File: src/rtl/rx_buf_pkg.sv
// Shared types for the ping-pong sample buffer controller.
package rx_buf_pkg;

  localparam int unsigned OVF_CNT_W = 16;

  typedef enum logic [1:0] {
    BankEmpty,
    BankFilling,
    BankFull,
    BankReading
  } bank_state_e;

  typedef enum logic {
    WrFill,
    WrDrop
  } wr_state_e;

endpackage

File: src/rtl/rx_sample_buffer_ctrl_if.sv
// Signal bundle between the buffer controller (slave) and its environment (master):
// receiver input stage, frame consumer and the single-port sample RAM.
interface rx_sample_buffer_ctrl_if #(
  parameter int unsigned DATA_W    = 16,
  parameter int unsigned FRAME_LEN = 256
);
  import rx_buf_pkg::*;

  localparam int unsigned OFS_W = $clog2(FRAME_LEN);

  logic                 in_en;
  logic [DATA_W-1:0]    in_data;
  logic                 frame_ready;
  logic                 frame_bank;
  logic                 frame_ack;
  logic                 frame_done;
  logic                 rd_req;
  logic [OFS_W-1:0]     rd_ofs;
  logic                 rd_stall;
  logic                 rd_valid;
  logic [DATA_W-1:0]    rd_data;
  logic                 mem_en;
  logic                 mem_we;
  logic [OFS_W:0]       mem_addr;
  logic [DATA_W-1:0]    mem_wdata;
  logic [DATA_W-1:0]    mem_rdata;
  logic                 overflow;
  logic [OVF_CNT_W-1:0] ovf_count;

  modport slave (
    input  in_en, in_data, frame_ack, frame_done, rd_req, rd_ofs, mem_rdata,
    output frame_ready, frame_bank, rd_stall, rd_valid, rd_data,
           mem_en, mem_we, mem_addr, mem_wdata, overflow, ovf_count
  );

  modport master (
    output in_en, in_data, frame_ack, frame_done, rd_req, rd_ofs, mem_rdata,
    input  frame_ready, frame_bank, rd_stall, rd_valid, rd_data,
           mem_en, mem_we, mem_addr, mem_wdata, overflow, ovf_count
  );

endinterface

File: src/rtl/rx_port_arb.sv
// Single RAM port mux: the writer always wins, reads are granted only on idle write cycles.
module rx_port_arb #(
  parameter int unsigned DATA_W = 16,
  parameter int unsigned OFS_W  = 8
) (
  input  logic              clk,
  input  logic              rst_n,
  input  logic              in_en_i,
  input  logic              wr_en_i,
  input  logic              wr_bank_i,
  input  logic [OFS_W-1:0]  wr_ofs_i,
  input  logic [DATA_W-1:0] wr_data_i,
  input  logic              rd_req_i,
  input  logic              rd_allow_i,
  input  logic              rd_bank_i,
  input  logic [OFS_W-1:0]  rd_ofs_i,
  input  logic [DATA_W-1:0] mem_rdata_i,
  output logic              mem_en_o,
  output logic              mem_we_o,
  output logic [OFS_W:0]    mem_addr_o,
  output logic [DATA_W-1:0] mem_wdata_o,
  output logic              rd_stall_o,
  output logic              rd_valid_o,
  output logic [DATA_W-1:0] rd_data_o
);

  logic rd_grant;
  logic rd_valid_q;

  // A strobe from the input stage blocks the read even when the writer drops it.
  assign rd_grant   = rd_req_i & rd_allow_i & ~in_en_i;
  assign rd_stall_o = rd_req_i & ~rd_grant;

  always_comb begin
    mem_en_o    = wr_en_i | rd_grant;
    mem_we_o    = wr_en_i;
    mem_addr_o  = '0;
    mem_wdata_o = '0;
    if (wr_en_i) begin
      mem_addr_o  = {wr_bank_i, wr_ofs_i};
      mem_wdata_o = wr_data_i;
    end else if (rd_grant) begin
      mem_addr_o  = {rd_bank_i, rd_ofs_i};
    end
  end

  always_ff @(posedge clk or negedge rst_n) begin
    if (!rst_n) begin
      rd_valid_q <= 1'b0;
    end else begin
      rd_valid_q <= rd_grant;
    end
  end

  assign rd_valid_o = rd_valid_q;
  assign rd_data_o  = rd_valid_q ? mem_rdata_i : '0;

endmodule

File: src/rtl/rx_sample_buffer_ctrl.sv
// Ping-pong RX sample buffer controller over a single-port RAM of two FRAME_LEN banks.
// Define RX_OVF_COUNT_EN to build the saturating dropped-sample counter.
module rx_sample_buffer_ctrl
  import rx_buf_pkg::*;
#(
  parameter int unsigned DATA_W    = 16,
  parameter int unsigned FRAME_LEN = 256
) (
  input  logic                  clk,
  input  logic                  rst_n,
  rx_sample_buffer_ctrl_if.slave bus_io
);

  localparam int unsigned OFS_W = $clog2(FRAME_LEN);
  localparam logic [OFS_W-1:0] LastOfs = OFS_W'(FRAME_LEN - 1);

  bank_state_e      bank_q [2];
  bank_state_e      bank_d [2];
  wr_state_e        wstate_q, wstate_d;
  logic             wbank_q, wbank_d;
  logic             rd_bank_q, rd_bank_d;
  logic [OFS_W-1:0] wofs_q, wofs_d;
  logic             overflow_q;
  logic             frame_ready, reading, ack, rel, wr_en, drop, other_free;

  // Banks complete and are consumed in the same alternating order, so the oldest FULL
  // bank is always the one after the last released bank.
  assign frame_ready = (bank_q[rd_bank_q] == BankFull);
  assign reading     = (bank_q[rd_bank_q] == BankReading);
  assign ack         = bus_io.frame_ack & frame_ready;
  assign rel         = bus_io.frame_done & reading;
  assign wr_en       = bus_io.in_en & (wstate_q == WrFill);
  assign drop        = bus_io.in_en & (wstate_q == WrDrop);
  assign other_free  = (bank_q[~wbank_q] == BankEmpty) | (rel & (rd_bank_q == ~wbank_q));

  always_comb begin
    bank_d    = bank_q;
    wstate_d  = wstate_q;
    wbank_d   = wbank_q;
    wofs_d    = wofs_q;
    rd_bank_d = rd_bank_q;
    if (ack) begin
      bank_d[rd_bank_q] = BankReading;
    end
    if (rel) begin
      bank_d[rd_bank_q] = BankEmpty;
      rd_bank_d         = ~rd_bank_q;
    end
    if (wr_en) begin
      wofs_d = wofs_q + OFS_W'(1);
      if (wofs_q == LastOfs) begin
        bank_d[wbank_q] = BankFull;
        wbank_d         = ~wbank_q;
        wstate_d        = other_free ? WrFill : WrDrop;
      end else begin
        bank_d[wbank_q] = BankFilling;
      end
    end else if ((wstate_q == WrDrop) && rel && (rd_bank_q == wbank_q)) begin
      wstate_d = WrFill;
    end
  end

  always_ff @(posedge clk or negedge rst_n) begin
    if (!rst_n) begin
      bank_q[0]  <= BankEmpty;
      bank_q[1]  <= BankEmpty;
      wstate_q   <= WrFill;
      wbank_q    <= 1'b0;
      wofs_q     <= '0;
      rd_bank_q  <= 1'b0;
      overflow_q <= 1'b0;
    end else begin
      bank_q     <= bank_d;
      wstate_q   <= wstate_d;
      wbank_q    <= wbank_d;
      wofs_q     <= wofs_d;
      rd_bank_q  <= rd_bank_d;
      overflow_q <= overflow_q | drop;
    end
  end

  assign bus_io.frame_ready = frame_ready;
  assign bus_io.frame_bank  = rd_bank_q;
  assign bus_io.overflow    = overflow_q;

`ifdef RX_OVF_COUNT_EN
  logic [OVF_CNT_W-1:0] ovf_cnt_q;

  always_ff @(posedge clk or negedge rst_n) begin
    if (!rst_n) begin
      ovf_cnt_q <= '0;
    end else if (drop && (ovf_cnt_q != '1)) begin
      ovf_cnt_q <= ovf_cnt_q + OVF_CNT_W'(1);
    end
  end

  assign bus_io.ovf_count = ovf_cnt_q;
`else
  assign bus_io.ovf_count = '0;
`endif

  rx_port_arb #(
    .DATA_W(DATA_W),
    .OFS_W (OFS_W)
  ) u_port_arb (
    .clk        (clk),
    .rst_n      (rst_n),
    .in_en_i    (bus_io.in_en),
    .wr_en_i    (wr_en),
    .wr_bank_i  (wbank_q),
    .wr_ofs_i   (wofs_q),
    .wr_data_i  (bus_io.in_data),
    .rd_req_i   (bus_io.rd_req),
    .rd_allow_i (reading),
    .rd_bank_i  (rd_bank_q),
    .rd_ofs_i   (bus_io.rd_ofs),
    .mem_rdata_i(bus_io.mem_rdata),
    .mem_en_o   (bus_io.mem_en),
    .mem_we_o   (bus_io.mem_we),
    .mem_addr_o (bus_io.mem_addr),
    .mem_wdata_o(bus_io.mem_wdata),
    .rd_stall_o (bus_io.rd_stall),
    .rd_valid_o (bus_io.rd_valid),
    .rd_data_o  (bus_io.rd_data)
  );

endmodule

File: src/flat_wrapper.sv
// flat-port wrapper written by rule: the top's interface ports become plain ports
module rx_sample_buffer_ctrl_flat import rx_buf_pkg::*;
#(
  parameter int unsigned DATA_W    = 16,
  parameter int unsigned FRAME_LEN = 256
)
  (clk, rst_n, bus_io_in_en, bus_io_in_data, bus_io_frame_ack, bus_io_frame_done, bus_io_rd_req, bus_io_rd_ofs, bus_io_mem_rdata, bus_io_frame_ready, bus_io_frame_bank, bus_io_rd_stall, bus_io_rd_valid, bus_io_rd_data, bus_io_mem_en, bus_io_mem_we, bus_io_mem_addr, bus_io_mem_wdata, bus_io_overflow, bus_io_ovf_count);
  rx_sample_buffer_ctrl_if #(.DATA_W(DATA_W), .FRAME_LEN(FRAME_LEN)) bus_io_i ();
  input  logic clk;
  input  logic rst_n;
  input wire logic [$bits(bus_io_i.in_en)-1:0] bus_io_in_en;
  input wire logic [$bits(bus_io_i.in_data)-1:0] bus_io_in_data;
  input wire logic [$bits(bus_io_i.frame_ack)-1:0] bus_io_frame_ack;
  input wire logic [$bits(bus_io_i.frame_done)-1:0] bus_io_frame_done;
  input wire logic [$bits(bus_io_i.rd_req)-1:0] bus_io_rd_req;
  input wire logic [$bits(bus_io_i.rd_ofs)-1:0] bus_io_rd_ofs;
  input wire logic [$bits(bus_io_i.mem_rdata)-1:0] bus_io_mem_rdata;
  output wire logic [$bits(bus_io_i.frame_ready)-1:0] bus_io_frame_ready;
  output wire logic [$bits(bus_io_i.frame_bank)-1:0] bus_io_frame_bank;
  output wire logic [$bits(bus_io_i.rd_stall)-1:0] bus_io_rd_stall;
  output wire logic [$bits(bus_io_i.rd_valid)-1:0] bus_io_rd_valid;
  output wire logic [$bits(bus_io_i.rd_data)-1:0] bus_io_rd_data;
  output wire logic [$bits(bus_io_i.mem_en)-1:0] bus_io_mem_en;
  output wire logic [$bits(bus_io_i.mem_we)-1:0] bus_io_mem_we;
  output wire logic [$bits(bus_io_i.mem_addr)-1:0] bus_io_mem_addr;
  output wire logic [$bits(bus_io_i.mem_wdata)-1:0] bus_io_mem_wdata;
  output wire logic [$bits(bus_io_i.overflow)-1:0] bus_io_overflow;
  output wire logic [$bits(bus_io_i.ovf_count)-1:0] bus_io_ovf_count;
  assign bus_io_i.in_en = bus_io_in_en;
  assign bus_io_i.in_data = bus_io_in_data;
  assign bus_io_i.frame_ack = bus_io_frame_ack;
  assign bus_io_i.frame_done = bus_io_frame_done;
  assign bus_io_i.rd_req = bus_io_rd_req;
  assign bus_io_i.rd_ofs = bus_io_rd_ofs;
  assign bus_io_i.mem_rdata = bus_io_mem_rdata;
  assign bus_io_frame_ready = bus_io_i.frame_ready;
  assign bus_io_frame_bank = bus_io_i.frame_bank;
  assign bus_io_rd_stall = bus_io_i.rd_stall;
  assign bus_io_rd_valid = bus_io_i.rd_valid;
  assign bus_io_rd_data = bus_io_i.rd_data;
  assign bus_io_mem_en = bus_io_i.mem_en;
  assign bus_io_mem_we = bus_io_i.mem_we;
  assign bus_io_mem_addr = bus_io_i.mem_addr;
  assign bus_io_mem_wdata = bus_io_i.mem_wdata;
  assign bus_io_overflow = bus_io_i.overflow;
  assign bus_io_ovf_count = bus_io_i.ovf_count;
  rx_sample_buffer_ctrl #(.DATA_W(DATA_W), .FRAME_LEN(FRAME_LEN)) u_core (.clk(clk), .rst_n(rst_n), .bus_io(bus_io_i));
endmodule
File: config.mk
export PLATFORM = ihp-sg13g2
export DESIGN_NAME = rx_sample_buffer_ctrl_flat
export DESIGN_NICKNAME = d
export VERILOG_FILES = /design/src/rtl/rx_buf_pkg.sv /design/src/rtl/rx_sample_buffer_ctrl_if.sv /design/src/rtl/rx_port_arb.sv /design/src/rtl/rx_sample_buffer_ctrl.sv /design/src/flat_wrapper.sv
export SDC_FILE = /design/constraint.sdc
export NUM_CORES = 1
export LEC_CHECK = 0
export BUFFER_PORTS_ARGS = -buffer_cell sg13g2_buf_4
export CORE_MARGIN = 22
export CORE_UTILIZATION = 37
export DETAILED_ROUTE_END_ITERATION = 8
export GPL_TIMING_DRIVEN = 0
export PLACE_DENSITY_LB_ADDON = 0.08
export REMOVE_ABC_BUFFERS = 1
export SLEW_MARGIN = 20
export SYNTH_ARGS = -nofsm -noshare
export SYNTH_HDL_FRONTEND = slang
export SYNTH_SLANG_ARGS = --single-unit
File: constraint.sdc
create_clock -name clk -period 0.9 [get_ports clk]
set_input_delay 0 -clock clk [delete_from_list [all_inputs] [get_ports clk]]
set_output_delay 0 -clock clk [all_outputs]
set_load 0.02 [all_outputs]
# Word-level counts from Yosys, hierarchy flattened
# Index checks and enable logic that the tools add are counted.
# classes
shift	0
n_reduce_logical	8
n_div	0
muxes	22
n_lt_le_gt_ge	5
n_eq_ne	6
addsub	1
bitwise	28
n_mul	0
# op_table
op	count
$mux W16	2
$mux W9	2
$mux W2	8
$mux W4	4
$add A8 B1 Y8 const B	1
$and A1 B1 Y1	8
$eq A8 B8 Y1 const B	1
$ge A2 B2 Y1 const B	3
$not A1 Y2	3
$not A1 Y1	5
$and A2 B2 Y2	2
$and A4 B4 Y4	1
$demux W2 S1	2
$eq A2 B2 Y1 const B	2
$logic_and A1 B1 Y1	4
$lt A2 B1 Y1 const B	2
$mux W1	4
$not A2 Y2	2
$not A4 Y4	1
$or A2 B2 Y2	2
$or A4 B4 Y4	1
$reduce_and A2 Y1	2
$or A1 B1 Y1	3
$eq A1 B1 Y1	2
3 further kinds	3
# word_totals
ram_bits	0
out_inout_bits	64
elab_cells	78
romBits	0
mem_count	0
register_bits	17
latchBits	0

# Logic depth before layout (Yosys ltp)
# Gate-level depths: netlist of run 1.
# logic_depth
word_depth	12
mapped_depth	6
depth_no_buf	5

# By module
# Synthesis of run 1 repeated with hierarchy kept, for this count alone.
# hier_totals
hier_cells	167
hier_area_um2	2244.3
# modules_own_cells
mod	cells_per_inst	area_each_um2	seq_area_each_um2	instances
rx_sample_buffer_ctrl	95	1545.8	783.8	1
rx_port_arb	72	698.5	49.0	1

# Least setup slack after synthesis of run 1
# No wires, ideal clock.
# synth_timing
kind	flip-flop to flip-flop
from	register u_core.wofs_q[3]
to	register u_core.wstate_q
n_path_buf	0
slack_ns	-0.020
path_stages_with_launch	5
arrival_time_ns	0.794
cell_sequence	dfrbpq_1 nand4_1 nor4_2 xnor2_1 a22oi_1
# synth_between
elab_chain_len	3
# synth_lines
element	line	rtl
start, declared	rx_sample_buffer_ctrl.sv:22	logic [OFS_W-1:0] wofs_q, wofs_d;
start signal, assigned	rx_sample_buffer_ctrl.sv:76	wofs_q <= wofs_d;
$eq A8 B8 Y1	rx_sample_buffer_ctrl.sv:51	if (wofs_q == LastOfs) begin
$ne A2 B1 Y1 (no line)	n/a	
$reduce_and A2 Y1 (no line)	n/a	
end signal, assigned	rx_sample_buffer_ctrl.sv:67	wstate_q <= WrFill;
end signal, assigned	rx_sample_buffer_ctrl.sv:74	wstate_q <= wstate_d;
end, declared	rx_sample_buffer_ctrl.sv:19	wr_state_e wstate_q, wstate_d;
# No other way between the ends.
# A chain may end at the register's enable or synchronous reset.

# Final worst setup path of run 1
# layout_timing
from	register u_core.rd_bank_q, in the netlist u_core.bus_io.frame_bank
to	output port bus_io_mem_addr[6]
# layout_between
elab_chain_len	9
# layout_lines
element	line	rtl
start, declared	rx_sample_buffer_ctrl.sv:21	logic rd_bank_q, rd_bank_d;
start signal, assigned	rx_sample_buffer_ctrl.sv:77	rd_bank_q <= rd_bank_d;
$not A1 Y2 (not written as such)	rx_sample_buffer_ctrl.sv:29	assign reading = (bank_q[rd_bank_q] == BankReading);
$mux W2 (not written as such) (3 in series)	rx_sample_buffer_ctrl.sv:29	
$eq A2 B2 Y1	rx_sample_buffer_ctrl.sv:29	
$and A1 B1 Y1 (2 in series)	rx_port_arb.sv:31	assign rd_grant = rd_req_i & rd_allow_i & ~in_en_i;
$mux W9	rx_port_arb.sv:42	end else if (rd_grant) begin
$mux W9	rx_port_arb.sv:39	if (wr_en_i) begin
end, declared	flat_wrapper.sv:25	output wire logic [$bits(bus_io_i.mem_addr)-1:0] bus_io_mem_addr;
# No other way between the ends. The select of a mux whose other input is x is not followed.

==> impl_metrics.ini, run 1 <==
[run_status]
status = finished, violations left
failed_checks = setup timing

[critical_path]
crit_chain = buf_8, nand3b_1, a21oi_2, buf_2, a22oi_1, inv_1, buf_8
crit_required_ps = 900
cp.buffers_inverters = 4
crit_fanout = 4
slowest_delay_ps = 190
critPathLaunchType = flop
cpMostUsedCell = buf_8
cp_top_family = buffers and inverters
cp_slowest_cell = dfrbpq_2
path_class = flop to output port
endpoint_kind = output port
arrival_ps = 1070

[routing]
wl_per_cell_um = 26.3
drt_iter0_markers = 69
vias = 1395
ant_nets = 0
routed_wl_um = 7680
drc = 0
dr.pass1.iters = 4
via_per_inst = 4.78

[sta]
relSlewSlack = 0.910
rsz0062_at_grt = true
hold_viol = 0
fin_ws_ps = -166
finalClockSkew_ps = 4.95
worst-slew-pin-transition_ps = 225
fmax_mhz = 938
setup_viol = 31
drv_fanout = 0
fin_crit_sh = 1.18
period_minus_slack_ps = 1070
drv_slew = 0

[finish]
num_antenna_cells = 0
finish.utilization = 0.778
final_nets = 337
fill_cells = 237
drive_gt1_frac = 0.462
areaGrowthSynthToFinish_pct = 99.1
final_cell_mix = buf_4, and2_1, buf_8, buf_1
final_area_sq_um = 4210
final_common_cell = buf_4

[floorplanning]
core_region_area_sq_um = 5410
well_tap_count = 0
die_w_um = 120
dieArea_sq_um = 14300
ios = 110
start_util = 0.391
row_count = 19
die_h_um = 120

[placement]
pre_cts_slack_ps = -240
hpwl_um = 6230
postPlaceCellArea_sq_um = 3500
port-buffer-count = 93
gp_congestion = 0.612

[logic_synthesis]
ys_types = 25
seq_area_frac_synth = 0.394
synth_cells = 157
synth.avg_cell_area_sq_um = 13.5
yosys_warnings = 1
synth.ff_latch_count = 17
syn_area_sq_um = 2120

[clock_tree]
cts_buffers = 5
path_clk_slew_ps = 40
ctsHtreeMaxLevel = 2
tritoncts = built
cts.sinks = 17
cts_buffer_depth = 2
clock_latency_ps = 180
clockRootBuffer = buf_4

[global_routing]
grt_first_pass_wirelength_um = 10600
track_usage = 0.0693
grt_max_degree = 9
grt_overflow = 0
grt_pass1_vias = 1420
antenna_found_initial = 0

[job]
maxCapViolCount = 0

[power]
p_total_w = 0.00211
power_density_nw_per_um2 = 501
p_leak_nw = 125
ir_drop_v = 0.00526

[hold_path]
worst_hold_path_type = input port to flop
-- layout make-up --
| class | instances | area (sq um) | area share |
|---|---|---|---|
| clock buffers | 5 | 72.6 | 0.0172 |
| clock inverters | 3 | 16.3 | 0.00388 |
| inverters | 15 | 88.9 | 0.0211 |
| multi-input cells | 101 | 1060 | 0.252 |
| flip-flops and latches | 17 | 847 | 0.201 |
| tie cells | 16 | 116 | 0.0276 |
| repair buffers | 135 | 2010 | 0.477 |
-- repair_timing --
item / 4_1_cts / 5_1_grt
pin swaps: 18 / 9
setup buffers: 21 / 7
gates resized for setup: 41 / 23
hold endpoints to repair: 2 / 1
setup endpoints to repair: 46 / 45
hold buffers: 1 / 1
-- worst register-to-register path, delay by kind of cell (launching register included) --
family / cells / stage delay [ps]
AO/OA/AOI/OAI: 1 / 60
XOR/XNOR: 1 / 90
buffers and inverters: 2 / 240
flip-flops: 1 / 200
AND/OR/NAND/NOR: 2 / 300
-- cell families after synthesis --
kind of cell | share of synthesized area
and+or+nand+nor | 0.292
DFF | 0.394
xor gates and xnor gates | 0.0755
AOI/OAI and AO/OA | 0.115
other | 0.00343
buffers and inverters | 0.121
-- Yosys cell counts (all sizes together) --
cell type  count  area [sq um]
dfrbpq        17           833
buf           23           174
inv           15          81.6
xor2           4          58.1
nand4          3          32.7
a22oi         12           130
a21oi          6          54.4
nand3b         1          12.7
nand2b         2          23.6
and2          34           308
nor2b          4          36.3
nand3          3          27.2
nor2           4          29.0
o21ai          2          18.1
nand2         10          72.6
and3           2          25.4
or2            1          9.07
xnor2          7           102
tielo          1          7.26
a221oi         1          14.5
a21o           2          25.4
nor3           2          18.1
nor4           1          21.8
-- path summary, 6_finish.rpt --
path | to | from | cells past startpoint | slack [ps]
max in group asynchronous | u_core.wofs_q[2]$_DFFE_PN0P_ | rst_n | 3 | 360
worst max-delay path | bus_io_mem_addr[6] | u_core.bus_io.frame_bank$_DFFE_PN0P_ | 7 | -170
min in group asynchronous | u_core.bank_q[0]$_DFF_PN0_ | rst_n | 2 | 250
worst min-delay path | u_core.bus_io.frame_bank$_DFFE_PN0P_ | bus_io_frame_done | 3 | 20
worst min register to register | u_core.bus_io.overflow$_DFF_PN0_ | u_core.bus_io.overflow$_DFF_PN0_ | 1 | 290
worst max register to register | u_core.wstate_q$_DFFE_PN0P_ | u_core.wofs_q[2]$_DFFE_PN0P_ | 6 | -110
-- power breakdown --
| group | internal, W | switching, W | total [W] |
|---|---|---|---|
| sequential | 0.00117 | 0.0000653 | 0.00123 |
| combinational | 0.000275 | 0.000210 | 0.000484 |
| clock | 0.000214 | 0.000179 | 0.000393 |
-- sequential cells by signal (all words and copies together) (netlist names) --
signal,cells
u_core.bus_io.frame_bank,1
u_core.bank_q,4
u_core.u_port_arb.rd_valid_o,1
u_core.wofs_q,8
u_core.wstate_q,1
u_core.wbank_q,1
u_core.bus_io.overflow,1
-- routing by layer --
layer   track usage  share of wire  wire length (um)
Metal4            0          0.014               111
Metal3        0.123           0.51              3890
Metal5            0              0                 0
Metal2        0.158           0.48              3680
-- through the flow --
| stage | std cells | hold WS [ps] | setup TNS (ps) |
|---|---|---|---|
| 2_1_floorplan | 149 | 95.5 | -1090 |
| 3_5_place_dp | 256 | 188 | -4000 |
| 6_report | 292 | 18.2 | -2270 |
| 4_1_cts | 284 | 4.65 | -1670 |
| 3_3_place_gp | 242 | 197 | -7890 |
| 5_1_grt | 292 | 14.0 | -4220 |
No activity file was read; power rests on OpenSTA's default activity.
==> run 2, diff against run 1 <==
CORE_MARGIN = unset   (was 22)
PLACE_DENSITY_LB_ADDON = 0.2   (was 0.08)
==> impl_metrics.ini, run 2 (synthesis gave the netlist of run 1 again) <==
[run_status]
status = finished, violations left
failed_checks = setup timing

[critical_path]
crit_required_ps = 900
r2r_start = u_core.bus_io.frame_bank$_DFFE_PN0P_
r2r_end = u_core.wstate_q$_DFFE_PN0P_
arrival_ps = 1120
crit_fanout = 4
startpoint = u_core.bus_io.frame_bank$_DFFE_PN0P_
rrSetupSlack_ps = -210
crit_end = bus_io_mem_addr[8]
path_class = flop to output port
rr_worst_depth = 10
critPathLaunchType = flop
endpoint_kind = output port

[sta]
worst-slew-pin-transition_ps = 243
hold_viol = 0
drv_fanout = 0
rsz0062_at_grt = true
setup_viol = 36
fin_crit_sh = 1.24
period_minus_slack_ps = 1120
setup_tns_ps = -2980
drv_slew = 0
finalClockSkew_ps = 5.08
fin_ws_ps = -217
relSlewSlack = 0.903
fmax_mhz = 896

[finish]
areaGrowthSynthToFinish_pct = 105
final_cell_mix = buf_4, buf_8, and2_1, buf_1, tielo
num_antenna_cells = 0
reg_top3 = u_core.wofs_q: 8 flops, u_core.bank_q: 4 flops
largest_register = u_core.wofs_q
final_area_sq_um = 4350
final_common_cell = buf_4
drive_gt1_frac = 0.478
largest_reg_flops = 8
final_nets = 334

[power]
power_switching_w = 0.000476
pwr-share-clk = 0.189
switching_share = 0.223
p_leak_nw = 127
internal_power_w = 0.00166
ir_drop_v = 0.00630
pwr-share-comb = 0.233
power_density_nw_per_um2 = 492
seqPwrFrac = 0.577

[placement]
pre_cts_slack_ps = -334
hpwl_um = 5880
gp_congestion = 0.563
postPlaceCellArea_sq_um = 3500
port-buffer-count = 93

[floorplanning]
core_region_area_sq_um = 5380
start_util = 0.393
die_w_um = 111
row_count = 19
die_h_um = 111
dieArea_sq_um = 12200
ios = 110
well_tap_count = 0

[clock_tree]
cts_buffers = 5
cts.sinks = 17
tritoncts = built
clock_latency_ps = 190
path_clk_slew_ps = 40
cts_buffer_depth = 2
clockRootBuffer = buf_4
ctsHtreeMaxLevel = 2

[routing]
via_per_inst = 5.17
dr.pass1.iters = 4
vias = 1494
routed_wl_um = 8490
ant_nets = 0
drt_iter0_markers = 120
drc = 0
wl_per_cell_um = 29.4

[job]
maxCapViolCount = 0

[hold_path]
worst_hold_path_type = input port to flop
hp-start = bus_io_frame_done

[global_routing]
grt_max_degree = 9
antenna_found_initial = 0
track_usage = 0.0874
grt_pass1_vias = 1460
grt_overflow = 0
grt_first_pass_wirelength_um = 11500
run 2: worst max-delay path, stage by stage, from the launching register on:
cell and delay [ps]:
dfrbpq_2 200, buf_8 80, nand3b_1 160, a21oi_2 150
buf_8 110, a22oi_1 70, inv_1 80, buf_8 90
run 2: worst min-delay path by stage:
stage                                                        end  slack (ps)  depth (start not counted)
after floorplan                       u_core.bank_q[0]$_DFF_PN0_         100                          0
after global placement                       bus_io_mem_wdata[5]         200                          3
after detailed placement  u_core.u_port_arb.rd_valid_o$_DFF_PN0_         180                          1
after CTS                       u_core.bus_io.overflow$_DFF_PN0_           6                          2
after global routing            u_core.bus_io.overflow$_DFF_PN0_          10                          2
final                       u_core.bus_io.frame_bank$_DFFE_PN0P_           9                          3
run 2: what timing repair did:
item                                   4_1_cts  5_1_grt
setup endpoints to repair                   46       46
endpoints found under the hold margin        2        0
hold buffers                                 1        0
setup buffers                               23        2
pin swaps                                   24       11
gates resized for setup                     58       22
run 2: through the flow:
| step | hold slack [ps] | cells | power [W] | util |
|---|---|---|---|---|
| 5_1_grt | 11.8 | 289 | 0.00222 | 0.808 |
| 3_3_place_gp | 198 | 242 | 0.00158 | 0.632 |
| 4_1_cts | 6.22 | 287 | 0.00208 | 0.771 |
| 3_5_place_dp | 184 | 256 | 0.00159 | 0.651 |
| 6_report | 9.14 | 289 | 0.00214 | 0.808 |
| 2_1_floorplan | 95.5 | 149 | 0.00138 | - |
run 2: power by group through the flow:
| stage | Sequential (W) | Combinational (W) | Clock [W] |
|---|---|---|---|
| 2_1_floorplan | 0.00123 | 0.000151 | 0 |
| 6_report | 0.00123 | 0.000499 | 0.000405 |
| 3_5_place_dp | 0.00125 | 0.000342 | 0 |
| 3_3_place_gp | 0.00125 | 0.000331 | 0 |
| 4_1_cts | 0.00123 | 0.000455 | 0.000404 |
| 5_1_grt | 0.00124 | 0.000536 | 0.000440 |
run 2: layer usage:
metal | track usage | vias to the layer above | routed length, um
Metal5 | 0 | - | 46
Metal3 | 0.146 | 55 | 3950
Metal2 | 0.210 | 686 | 4240
Metal1 | - | 751 | -
Metal4 | 0.00158 | 2 | 253
run 2: area by class of cell:
cell class	instances	area (sq um)
inverter	15	90.7
sequential	17	849
timing repair buffer	132	2150
fill	189	1030
tie	16	116
clock inverter	3	16.3
multi-input combinational	101	1060
clock buffer	5	72.6
==> run 3, diff against run 2 <==
PLACE_DENSITY = 0.78   (was unset)
PLACE_DENSITY_LB_ADDON = unset   (was 0.2)
==> impl_metrics.ini, run 3 (synthesis gave the netlist of run 1 again) <==
[critical_path]
critPathLaunchType = flop
crit_chain = buf_8, nand3b_1, a21oi_2, buf_8, a22oi_1, inv_1, buf_8
arrival_ps = 1070
cp_top_family = buffers and inverters
cpMostUsedCell = buf_8
cp_slowest_cell = dfrbpq_2
path_class = flop to output port
crit_fanout = 8
cp.buffers_inverters = 4
slowest_delay_ps = 200
crit_required_ps = 900
endpoint_kind = output port

[finish]
reg_top3 = u_core.wofs_q: 8 flops, u_core.bank_q: 4 flops
fill_cells = 192
final_common_cell = buf_4
drive_gt1_frac = 0.479
final_nets = 335
largest_reg_flops = 8
regArea_sq_um = 846
multi_input_area_sq_um = 1070
areaGrowthSynthToFinish_pct = 107
num_antenna_cells = 0
final_cell_mix = buf_4, buf_8, and2_1, buf_1
largest_register = u_core.wofs_q
final_area_sq_um = 4370

[placement]
port-buffer-count = 93
gp_congestion = 0.576
hpwl_um = 5760
postPlaceCellArea_sq_um = 3500

[sta]
hold_viol = 0
finalClockSkew_ps = 1.53
fin_crit_sh = 1.19
fmax_mhz = 936
setup_viol = 37
period_minus_slack_ps = 1070
drv_fanout = 0
holdWs_ps = 18.8
relSlewSlack = 0.909
fin_ws_ps = -168
rsz0062_at_grt = true
worst-slew-pin-transition_ps = 228
drv_slew = 0

[routing]
ant_nets = 0
dr.pass1.iters = 5
routed_wl_um = 8300
vias = 1427
via_per_inst = 4.92
drc = 0
drt_iter0_markers = 88
wl_per_cell_um = 28.6

[clock_tree]
ctsHtreeMaxLevel = 2
cts_buffer_depth = 2
cts_buffers = 5
tritoncts = built
clock_latency_ps = 190
path_clk_slew_ps = 40
cts.sinks = 17
clockRootBuffer = buf_4

[job]
maxCapViolCount = 0

[global_routing]
grt_max_degree = 9
track_usage = 0.0852
grt_pass1_vias = 1416
grt_first_pass_wirelength_um = 11100
antenna_found_initial = 0
grt_overflow = 0

[hold_path]
worst_hold_path_type = input port to flop

[floorplanning]
well_tap_count = 0
start_util = 0.393
ios = 110
core_region_area_sq_um = 5380
row_count = 19
die_w_um = 111
dieArea_sq_um = 12200
die_h_um = 111

[power]
p_leak_nw = 126
power_density_nw_per_um2 = 492
ir_drop_v = 0.00597

[run_status]
status = finished, violations left
failed_checks = setup timing
[run 3: final timing paths]
kind,startpoint,end,slack (ps),cells past startpoint
max,u_core.bus_io.frame_bank$_DFFE_PN0P_,bus_io_mem_addr[6],-170,7
min,bus_io_frame_done,u_core.bus_io.frame_bank$_DFFE_PN0P_,20,3
max reg2reg,u_core.wstate_q$_DFFE_PN0P_,u_core.bank_q[1]$_DFF_PN0_,-160,8
min reg2reg,u_core.bus_io.overflow$_DFF_PN0_,u_core.bus_io.overflow$_DFF_PN0_,290,1
max in group asynchronous,rst_n,u_core.wofs_q[1]$_DFFE_PN0P_,370,3
min in group asynchronous,rst_n,u_core.bus_io.frame_bank$_DFFE_PN0P_,240,2
[run 3: power breakdown]
part	switching, W	internal (W)	total (W)
Combinational	0.000236	0.000295	0.000532
Clock	0.000179	0.000214	0.000392
Sequential	0.0000601	0.00117	0.00123
Total	0.000475	0.00167	0.00215
[run 3: per-stage QoR]
| step | total power, W | utilization | TNS, ps | setup WS (ps) | cells |
|---|---|---|---|---|---|
| after floorplan | 0.00138 | - | -1090 | -245 | 149 |
| after global placement | 0.00158 | 0.632 | -7550 | -433 | 242 |
| after detailed placement | 0.00159 | 0.651 | -2310 | -153 | 256 |
| after CTS | 0.00209 | 0.767 | -1880 | -143 | 281 |
| after global routing | 0.00224 | 0.812 | -5300 | -259 | 290 |
| final | 0.00215 | 0.812 | -3200 | -168 | 290 |
[run 3: final cells by class]
| type | instances | share of cell area |
|---|---|---|
| clock inverter | 3 | 0.00374 |
| tie | 16 | 0.0266 |
| clock buffer | 5 | 0.0166 |
| inverter | 15 | 0.0220 |
| multi-input combinational | 101 | 0.245 |
| sequential | 17 | 0.194 |
| timing repair buffer | 133 | 0.493 |
[run 3: repair_timing]
| item | in CTS | in global routing |
|---|---|---|
| resized for setup | 59 | 25 |
| setup buffers | 16 | 10 |
| pin swaps | 28 | 11 |
| hold buffers | 1 | 1 |
| gates cloned | 0 | 0 |
| endpoints found under the hold margin | 2 | 1 |
| setup endpoints to repair | 39 | 36 |
[run 3: per-layer routing]
layer   global-route usage  routed length (um)  vias to the layer above
Metal1                   -                   -                      754
Metal2               0.197                4060                      653
Metal3               0.149                4070                       20
Metal4                   0                 169                        0
Metal5                   0                   0                        -
[run 3: worst register-to-register path, stage by stage, from the launching register on]
cell,delay [ps]
dfrbpq_2,180
nand2b_2,120
buf_2,90
buf_8,80
nor4_2,120
buf_2,150
buf_1,90
a22oi_1,70
inv_1,40
